`src/rtl/funct_generator_pkg.sv`:
```
// funct_generator_pkg: FSM state encoding and default widths shared by the function generator.
package funct_generator_pkg;
  typedef enum logic [1:0] {IDLE, RUN, DRAIN} state_t;
  localparam int DEF_DATA_WIDTH = 32;
  localparam int DEF_ADDR_WIDTH = 8;
  localparam int DEF_PHASE_WIDTH = 16;
endpackage

```
`src/rtl/funct_generator_seq.sv`:
```
// funct_generator_seq: phase-accumulator LUT sequencer streaming samples into a FIFO with a 1-entry skid.
// Optional FUNCT_GEN_BURST_EN adds burst_len_i/done_o for fixed-length bursts.
module funct_generator_seq
  import funct_generator_pkg::*;
#(
  parameter int DATA_WIDTH = DEF_DATA_WIDTH,
  parameter int ADDR_WIDTH = DEF_ADDR_WIDTH,
  parameter int PHASE_WIDTH = DEF_PHASE_WIDTH
) (
  input  logic                   clk,
  input  logic                   rst_n,
  input  logic                   start_i,
  input  logic                   stop_i,
  input  logic [PHASE_WIDTH-1:0] freq_word_i,
  output logic [ADDR_WIDTH-1:0]  read_addr_o,
  input  logic [DATA_WIDTH-1:0]  read_data_i,
  input  logic                   fifo_full_i,
  output logic                   fifo_wr_en_o,
  output logic [DATA_WIDTH-1:0]  fifo_data_o,
  output logic                   busy_o
`ifdef FUNCT_GEN_BURST_EN
  ,
  input  logic [15:0]            burst_len_i,
  output logic                   done_o
`endif
);
  state_t state, state_n;
  logic [PHASE_WIDTH-1:0] phase, word;
  logic [DATA_WIDTH-1:0] skid;
  logic inflight, skid_valid, skid_valid_n;
  logic start_ok, issue, can_issue, last_issue, wr_skid, wr_direct, capture;
  // The address is presented straight from the accumulator so the LUT sees it in the issue cycle.
  assign read_addr_o = phase[PHASE_WIDTH-1 -: ADDR_WIDTH];
  assign busy_o = state != IDLE;
  assign start_ok = state == IDLE && start_i && !stop_i;
  assign issue = state == RUN && !stop_i && !fifo_full_i && !skid_valid && can_issue;
  assign wr_skid = skid_valid && !fifo_full_i;
  assign wr_direct = inflight && !skid_valid && !fifo_full_i;
  assign capture = inflight && !wr_direct;
  assign fifo_wr_en_o = wr_skid || wr_direct;
  assign fifo_data_o = skid_valid ? skid : read_data_i;
  assign skid_valid_n = capture || (skid_valid && !wr_skid);
  // Nothing issues in DRAIN, so only the skid can still hold data next cycle.
  always_comb begin
    state_n = state == IDLE ? (start_ok ? RUN : IDLE)
            : state == RUN ? (stop_i || (issue && last_issue) ? DRAIN : RUN)
            : (skid_valid_n ? DRAIN : IDLE);
  end
  always_ff @(posedge clk) begin
    if (!rst_n) begin
      state <= IDLE;
      phase <= '0;
      word <= '0;
      inflight <= 1'b0;
      skid_valid <= 1'b0;
      skid <= '0;
    end else begin
      state <= state_n;
      inflight <= issue;
      skid_valid <= skid_valid_n;
      if (capture) skid <= read_data_i;
      if (start_ok) begin
        phase <= '0;
        word <= freq_word_i;
      end else if (issue) phase <= phase + word;
    end
  end
`ifdef FUNCT_GEN_BURST_EN
  logic [15:0] remaining;
  logic free;
  assign can_issue = free || remaining != 16'd0;
  assign last_issue = !free && remaining == 16'd1;
  always_ff @(posedge clk) begin
    if (!rst_n) begin
      remaining <= '0;
      free <= 1'b0;
      done_o <= 1'b0;
    end else begin
      done_o <= state == DRAIN && state_n == IDLE;
      if (start_ok) begin
        remaining <= burst_len_i;
        free <= burst_len_i == 16'd0;
      end else if (issue) remaining <= remaining - 16'd1;
    end
  end
`else
  assign can_issue = 1'b1;
  assign last_issue = 1'b0;
`endif
endmodule

```
`config.mk`:
```
export PLATFORM = ihp-sg13g2
export DESIGN_NAME = funct_generator_seq
export DESIGN_NICKNAME = d
export VERILOG_FILES = /design/src/rtl/funct_generator_pkg.sv /design/src/rtl/funct_generator_seq.sv
export SDC_FILE = /design/constraint.sdc
export NUM_CORES = 1
export LEC_CHECK = 0
export BUFFER_PORTS_ARGS = -buffer_cell sg13g2_buf_2
export CORE_MARGIN = 25
export CORE_UTILIZATION = 50
export CTS_CLUSTER_DIAMETER = 50
export CTS_CLUSTER_SIZE = 5
export DETAILED_ROUTE_END_ITERATION = 7
export PLACE_DENSITY_LB_ADDON = 0.3
export SYNTH_ARGS = -nofsm -noshare
export SYNTH_HDL_FRONTEND = slang
export SYNTH_SLANG_ARGS = --single-unit
```
`constraint.sdc`:
```
create_clock -name clk -period 1.9 [get_ports clk]
set_clock_uncertainty 0.2 [all_clocks]
set_input_delay 0.095 -clock clk [delete_from_list [all_inputs] [get_ports clk]]
set_output_delay 0.095 -clock clk [all_outputs]
set_load 0.01 [all_outputs]
```
==> impl_metrics.tcl, run 1 <==
set metrics [dict create \
    finalSetupViolCount 0 \
    start_kind "register" \
    dp_cells 601 \
    synth.avg_cell_area_um2 17.1 \
    area_delta_synth_final_pct 36.7 \
    wl_metal4_um 423 \
    grt_max_degree 17 \
    cts_buffer_depth 2 \
    path_clk_slew_ns 0.04 \
    stdcell_area_um2 10300 \
    maxCapViolations 0 \
    diodes 0 \
    final_cells 698 \
    final_util 0.699 \
    whs_ns 0.144 \
    power_uw 3330 \
    ant_nets 0 \
    place_congestion 0.532 \
    leakagePower_uw 0.356 \
    place_area_um2 8820 \
    drtIter0Drc 157 \
    violations "max-fanout violations" \
    metal2_length_mm 8.93 \
    cts_sinks 68 \
    dieHeight_um 173 \
    cts_made_buffers 17 \
    hold_violations 0 \
    crit_path_cell_trace "or2_1 > a221oi_1 > buf_2 > o21ai_1 > buf_2 > a221oi_1 > o21ai_1 > a21oi_1 > xor2_1 > or3_1 > a21oi_2" \
    drt_pass1_iterations 4 \
    rsz0062_at_grt "true" \
    drt_wl_total_mm 15.9 \
    overflow 0 \
    worstPathMaxFanout 3 \
    yosysWarningCount 1 \
    peakVddDrop_uv 4100 \
    routedWlPerCell_um 22.7 \
    core-area_um2 14700 \
    fin_nets 741 \
    wl_metal3_mm 6.52 \
    clock_latency_ns 0.34 \
    required_ns 1.91 \
    root_buffer "buf_4" \
    post-route-min-period_ns 1.89 \
    drc 0 \
    pin_count 95 \
    cellPowerDensity_nw_per_um2 324 \
    grt_usage 0.0742 \
    hold_class "reg2reg" \
    slew_violations 0 \
    dp_hpwl_mm 11.5 \
    status "finished, violations left" \
    io_buffers 94 \
    path_class "reg2reg" \
    rows 32 \
    start_util 0.511 \
    slowest_delay_ns 0.22 \
    cts_tree "built" \
    die_area_um2 29900 \
    viasPerCell 5.23 \
    syn-instance-count 440 \
    tap_cells 0 \
    grt_pass1_wl_mm 24.8 \
    critPathSlowestCell "a221oi_1" \
    antenna_found_initial 0 \
    drv_fanout 1 \
    yosysSeqAreaShare 0.442 \
    drive_gt1_frac 0.178 \
    post-route-period-util 0.995 \
    tightestPinTransition_ns 0.362 \
    ys_types 29 \
    cts_htree_levels 4 \
    dieWidth_um 173 \
    grt_pass1_vias 3824 \
    critPathArrivalTime_ns 1.91 \
    end_kind "register" \
    syn_area_um2 7540 \
    vias 3650 \
    timing.fmax_ghz 0.529 \
    synth-seq-cells 68 \
    relSlewSlack 0.855 \
]
## Yosys cell counts
cell type   n  area [um^2]
a21oi_1    15          136
inv_1       9         49.0
a21oi_2     1         14.5
nand4_1     1         10.9
tiehi       1         7.26
nor4_1      5         54.4
nand3b_1    5         63.5
nor2_1     46          334
a21o_1      7         88.9
mux2_1     81         1470
buf_4       5         72.6
nand3_1     7         63.5
and3_1      3         38.1
mux2_2      1         20.0
xnor2_1    16          232
and2_1     58          526
a221oi_1    4         58.1
o21ai_1    19          172
or3_1       6         76.2
or4_1       1         14.5
or2_1      11         99.8
nor3_1      5         45.4
dfrbpq_1   68         3330
a22oi_1     7         75.9
xor2_1      5         72.6
buf_1      32          232
nor2b_1     5         45.4
nand2_1    15          109
buf_8       1         23.6
## what timing repair did
action                                  CTS  global route
endpoints found under the hold margin    54             0
pin swaps                                 2            17
hold buffers                             54             0
endpoints found under the setup margin    4            10
setup buffers                             3            11
resized for setup                         0            10
## where the power goes
part | internal (uW) | switching [uW] | total (uW)
clock network | 653 | 414 | 1070
registers | 1960 | 14.6 | 1980
logic | 170 | 120 | 290
## kinds of logic (layout without fill, tap and decap cells)
kind of cell,Yosys count,count (layout),share of synthesized area
xor gates and xnor gates,21,21,0.0404
other,1,68,0.000963
and+or+nand+nor,168,168,0.196
AOI/OAI and AO/OA,53,53,0.0724
buffers and inverters,47,238,0.0501
muxes,82,82,0.198
DFF,68,68,0.442
## through the flow
step           setup TNS, ns  setup slack, ns
4_1_cts                    0      0.000000444
3_5_place_dp               0          0.00400
3_3_place_gp               0           0.0789
6_report                   0          0.00874
2_1_floorplan              0            0.105
5_1_grt               -0.697           -0.125
## state kept, by name, summed over array words and instances (netlist names)
signal      count
word           16
phase          16
skid           32
inflight        1
skid_valid      1
state           2
## layer usage
metal | vias to the layer above | track usage | part of all wire
Metal1 | 1985 | - | -
Metal3 | 73 | 0.109 | 0.41
Metal2 | 1592 | 0.197 | 0.56
Metal4 | 0 | 0.00108 | 0.027
Metal5 | - | 0 | 0
## worst max-delay path: cells and delay by family (launching register included)
family / cells / cell delay, ns
AOI/OAI and AO/OA: 6 / 0.74
xor gates and xnor gates: 1 / 0.11
buffers and inverters: 2 / 0.22
DFF: 1 / 0.20
and+or+nand+nor: 2 / 0.32
## area by class of cell
type / count / area (um^2)
clock buffer: 17 / 392
clock inverter: 12 / 65.3
fill: 665 / 4440
inverter: 9 / 49.0
multi-input combinational: 324 / 3850
sequential: 68 / 3330
tie: 68 / 494
timing repair buffer: 200 / 2120
## placed cells by master, fill, tap and decap left out
cell,synthesis,layout
buf_4,5,1
or2_1,11,11
inv_1,9,21
nand3_1,7,7
a21oi_2,1,4
dfrbpq_2,0,2
or3_1,6,6
a21oi_1,15,12
buf_8,1,16
dlygate4sd3_1,0,54
buf_2,0,99
and2_1,58,58
nor4_2,0,1
tiehi,1,68
nand3b_1,5,5
nor2b_1,5,5
nand4_1,1,1
mux2_2,1,1
a22oi_1,7,7
nor2_1,46,46
and3_1,3,3
xnor2_1,16,16
xor2_1,5,5
nor3_1,5,5
o21ai_1,19,19
or4_1,1,1
nor4_1,5,4
a221oi_1,4,4
buf_1,32,47
dfrbpq_1,68,66
nand2_1,15,15
mux2_1,81,81
a21o_1,7,7
## final timing paths
| kind | from | endpoint | slack (ns) | cells after the start |
|---|---|---|---|---|
| worst min-delay path | phase[12] | phase[12] | 0.14 | 2 |
| worst max register to register | phase[1] | phase[7] | 0.009 | 11 |
| worst min register to register | phase[12] | phase[12] | 0.14 | 2 |
| worst max-delay path | phase[1] | phase[7] | 0.009 | 11 |
Power figures use the tool's default switching activity.
==> run 2, diff against run 1 <==
Settings changed: CORE_UTILIZATION 50 to 51.
==> run 2 against run 1 <==
Effect of this change: the flow still finishes with violations (max-fanout violations); wire length is 2.0% higher; combinational power hardly changed; non-clock buffer count grew 3; fmax grew 0.66%; register-to-register slack is essentially flat; critical path depth unchanged; hold slack got worse by 0.0081 ns; critical path type unchanged; critical endpoint is now phase[14]; largest power group unchanged; highest routed layer unchanged.
==> impl_metrics.tcl, run 2 (synthesis gave the netlist of run 1 again) <==
set metrics [dict create \
    pin_count 95 \
    mostFrequentLayoutCells "buf_2 (98), mux2_1 (81), tiehi (68)" \
    finalSetupViolCount 0 \
    viasPerCell 5.35 \
    drc 0 \
    overflow 0 \
    cts_htree_levels 4 \
    dieHeight_um 172 \
    start_kind "register" \
    maxCapViolations 0 \
    multi_input_area_um2 3870 \
    area_delta_synth_final_pct 37.1 \
    drive_gt1_frac 0.183 \
    grt_pass1_vias 3721 \
    cts_tree "built" \
    relSlewSlack 0.903 \
    regMostFlops "skid" \
    hold_class "reg2reg" \
    post-route-min-period_ns 1.88 \
    violations "max-fanout violations" \
    cellPowerDensity_nw_per_um2 322 \
    slew_violations 0 \
    drv_fanout 1 \
    drt_wl_total_mm 16.2 \
    ant_nets 0 \
    largestRegisters "skid: 32 flops, phase: 16 flops, word: 16 flops" \
    clock_latency_ns 0.33 \
    nFillCells 619 \
    final_util 0.729 \
    grt_util_metal3 0.108 \
    peakVddDrop_uv 8940 \
    antenna_found_initial 0 \
    wl_metal4_um 528 \
    grt_usage 0.0740 \
    rsz0062_at_grt "true" \
    end_kind "register" \
    tightestPinTransition_ns 0.243 \
    cts_sinks 68 \
    required_ns 1.91 \
    path_class "reg2reg" \
    cts_made_buffers 17 \
    grt_pass1_wl_mm 24.7 \
    tap_cells 0 \
    critPathArrivalTime_ns 1.89 \
    rows 31 \
    regArea_um2 3340 \
    routedWlPerCell_um 23.1 \
    dp_hpwl_mm 11.7 \
    worstPathMaxFanout 5 \
    wl_metal3_mm 6.58 \
    drt_pass1_iterations 4 \
    path_clk_slew_ns 0.03 \
    timing.fmax_ghz 0.532 \
    hold_violations 0 \
    start_util 0.532 \
    grt_use_metal2 0.198 \
    root_buffer "buf_4" \
    core-area_um2 14200 \
    post-route-period-util 0.989 \
    leakagePower_uw 0.319 \
    status "finished, violations left" \
    drtIter0Drc 273 \
    grt_use_metal4 0 \
    final_common_cell "buf_2" \
    io_buffers 94 \
    grt_max_degree 17 \
    diodes 0 \
    largest_reg_flops 32 \
    grt.busiest_layer "Metal2" \
    fin_nets 744 \
    power_uw 3330 \
    dieWidth_um 172 \
    die_area_um2 29400 \
    place_congestion 0.568 \
    cts_buffer_depth 2 \
    metal2_length_mm 9.08 \
    vias 3751 \
]
-- run 2: worst max-delay path, cell delays in order (launching register included) --
cell and delay, ns:
dfrbpq_2 0.19, or2_1 0.12, a221oi_1 0.22, o21ai_1 0.11, buf_2 0.11, a21oi_2 0.10, o21ai_1 0.09, a221oi_1 0.18
buf_2 0.14, nor2_1 0.05, a221oi_1 0.15, nand3b_1 0.10
-- run 2: timing repair --
| action | 4_1_cts | 5_1_grt |
|---|---|---|
| setup buffers | 1 | 18 |
| pin swaps | 1 | 18 |
| setup endpoints to repair | 1 | 8 |
| hold endpoints to repair | 54 | 0 |
| hold buffers | 53 | 0 |
| gates resized for setup | 0 | 12 |
-- run 2: final timing paths --
kind,startpoint,end,slack (ns),cells past startpoint
setup / recovery,phase[1],phase[14],0.02,11
hold / removal,phase[1],phase[1],0.14,2
setup reg to reg,phase[1],phase[14],0.02,11
hold reg to reg,phase[1],phase[1],0.14,2
-- run 2: per-layer routing --
metal   vias to the layer above  part of all wire
Metal4                        0             0.033
Metal2                     1655              0.56
Metal1                     1992                 -
Metal3                      104              0.41
Metal5                        -                 0
-- run 2: where the power goes --
group / total (uW) / internal (uW) / switching, uW
clock network: 1060 / 653 / 406
logic: 290 / 168 / 121
registers: 1980 / 1960 / 14.8
-- run 2: area by class of cell --
class	count	share of cell area
multi-input cells	324	0.374
flip-flops and latches	68	0.323
repair buffers	203	0.206
tie cells	68	0.0478
clock buffers	17	0.0379
clock inverters	12	0.00632
inverters	9	0.00474
-- run 2: stage by stage --
step                      setup TNS [ns]  setup slack (ns)  hold slack, ns  instances  cell area [um^2]
after floorplan                        0             0.105         0.00927        507              8020
after global placement                 0            0.0781          0.0973        600              8820
after detailed placement               0           0.00350           0.106        600              8820
after CTS                              0           0.00231           0.137        683             10200
after global routing              -0.274           -0.0714           0.151        701             10300
final                                  0            0.0211           0.136        701             10300
==> run 3, diff against run 2 <==
Settings changed: CORE_UTILIZATION 51 to 56, SLEW_MARGIN set to 20.
Clock period 1.9 ns to 2.1 ns, I/O delays scaled along.
==> run 3 against run 2 <==
Effect of this change: the flow still finishes with violations (max-fanout violations); worst setup slack better by 0.12 ns; utilization up 4.6 points; first-iteration DRC count down 2.2%; cell area down 2.1%; sequential share of layout area up 0.62 points; non-clock buffer count down 22; power down 9.2%; critical path depth down 1; via count down 1.0%; largest cell class unchanged; largest power group unchanged; highest routed layer unchanged.
==> impl_metrics.tcl, run 3 (synthesis gave the netlist of run 1 again) <==
set metrics [dict create \
    vias 3713 \
    grt_pass1_vias 3737 \
    cts_buffer_depth 2 \
    slew_violations 0 \
    path_buf_inv 1 \
    whs_path_depth 2 \
    whs_ns 0.139 \
    cts_made_buffers 17 \
    cts_resized 0 \
    slowest_delay_ns 0.23 \
    violations "max-fanout violations" \
    dp_cells 595 \
    cts_sinks 68 \
    core-area_um2 13100 \
    rsz0062_at_grt "false" \
    drive_gt1_frac 0.171 \
    required_ns 2.12 \
    start_kind "register" \
    grt_max_degree 17 \
    final_common_cell "buf_2" \
    finalSetupViolCount 0 \
    peakVddDrop_uv 2990 \
    place_congestion 0.558 \
    drc 0 \
    relSlewSlack 0.872 \
    cts_htree_levels 4 \
    mostFrequentLayoutCells "buf_2 (97), mux2_1 (81), dfrbpq_1 (68), tiehi (68), and2_1 (58)" \
    io_buffers 94 \
    pin_count 95 \
    start_util 0.577 \
    largest_reg_flops 32 \
    root_buffer "buf_4" \
    leakagePower_uw 0.264 \
    grt_pass1_wl_mm 25.6 \
    timing.setup.tns_ns 0 \
    rows 30 \
    drt_wl_total_mm 16.4 \
    routedWlPerCell_um 24.2 \
    drtIter0Drc 267 \
    crit_family "compound AO/OA/AOI/OAI gates" \
    cp.depth 10 \
    critPathArrivalTime_ns 1.97 \
    post-route-period-util 0.931 \
    fin_nets 722 \
    path_class "reg2reg" \
    cellPowerDensity_nw_per_um2 298 \
    area_delta_synth_final_pct 34.3 \
    hold_violations 0 \
    drt_pass1_iterations 4 \
    path_clk_slew_ns 0.03 \
    grt_usage 0.0802 \
    status "finished, violations left" \
    viasPerCell 5.47 \
    post-route-min-period_ns 1.96 \
    cpMostUsedCell "a21o_1" \
    drv_fanout 1 \
    cts_tree "built" \
    timing.fmax_ghz 0.511 \
    worstPathMaxFanout 4 \
    die_area_um2 27600 \
    final_util 0.775 \
    tightestPinTransition_ns 0.321 \
    crit_path_cell_trace "and2_1 > a221oi_1 > buf_2 > o21ai_1 > a21o_1 > a22oi_1 > or4_1 > a21o_1 > a21oi_1 > mux2_1" \
    regMostFlops "skid" \
    final_cells 679 \
    tap_cells 0 \
    clock_latency_ns 0.33 \
    end_kind "register" \
    critPathSlowestCell "or4_1" \
    antenna_found_initial 0 \
    dieWidth_um 166 \
    overflow 0 \
    power_uw 3020 \
    dieHeight_um 166 \
    r2r_cells 10 \
    dp_hpwl_mm 11.7 \
    largestRegisters "skid: 32 flops, phase: 16 flops, word: 16 flops" \
    diodes 0 \
    maxCapViolations 0 \
    ant_nets 0 \
    hold_class "reg2reg" \
]
==> run 3: timing repair <==
| item | in CTS | in global routing |
|---|---|---|
| setup buffers | 0 | 2 |
| setup endpoints to repair | 0 | 4 |
| endpoints found under the hold margin | 53 | 0 |
| hold buffers | 53 | 0 |
==> run 3: area by class of cell <==
type                    instances  area (um^2)
flip-flops and latches         68         3330
tie cells                      68          494
multi-input cells             324         3820
repair buffers                181         1970
clock buffers                  17          392
fillers                       524         2940
clock inverters                12         65.3
inverters                       9         49.0
==> run 3: where the power goes <==
group / total [uW] / internal, uW / switching (uW)
registers: 1790 / 1780 / 13.7
clock network: 972 / 591 / 381
logic: 260 / 151 / 108
==> run 3: path summary, 6_finish.rpt <==
check                           startpoint         to  slack [ns]
worst max register to register    phase[0]  phase[15]        0.14
worst min-delay path              phase[0]   phase[0]        0.14
worst min register to register    phase[0]   phase[0]        0.14
worst max-delay path              phase[0]  phase[15]        0.14
==> run 3: routing by layer <==
layer	track usage	wire (um)	vias to the layer above
Metal1	-	-	1945
Metal2	0.221	9270	1662
Metal3	0.113	6600	106
Metal4	0	535	0
Metal5	0	0	-
==> run 3: through the flow <==
step	setup WS, ns	cell area (um^2)
2_1_floorplan	0.305	8020
3_3_place_gp	0.242	8780
3_5_place_dp	0.163	8780
4_1_cts	0.144	10100
5_1_grt	0.0281	10100
6_report	0.145	10100
==> run 3: worst register-to-register path: stages, from the launching register on <==
cell and delay [ns]:
dfrbpq_1 0.19, and2_1 0.13, a221oi_1 0.09, buf_2 0.12, o21ai_1 0.20, a21o_1 0.21, a22oi_1 0.09, or4_1 0.23
a21o_1 0.12, a21oi_1 0.08, mux2_1 0.19
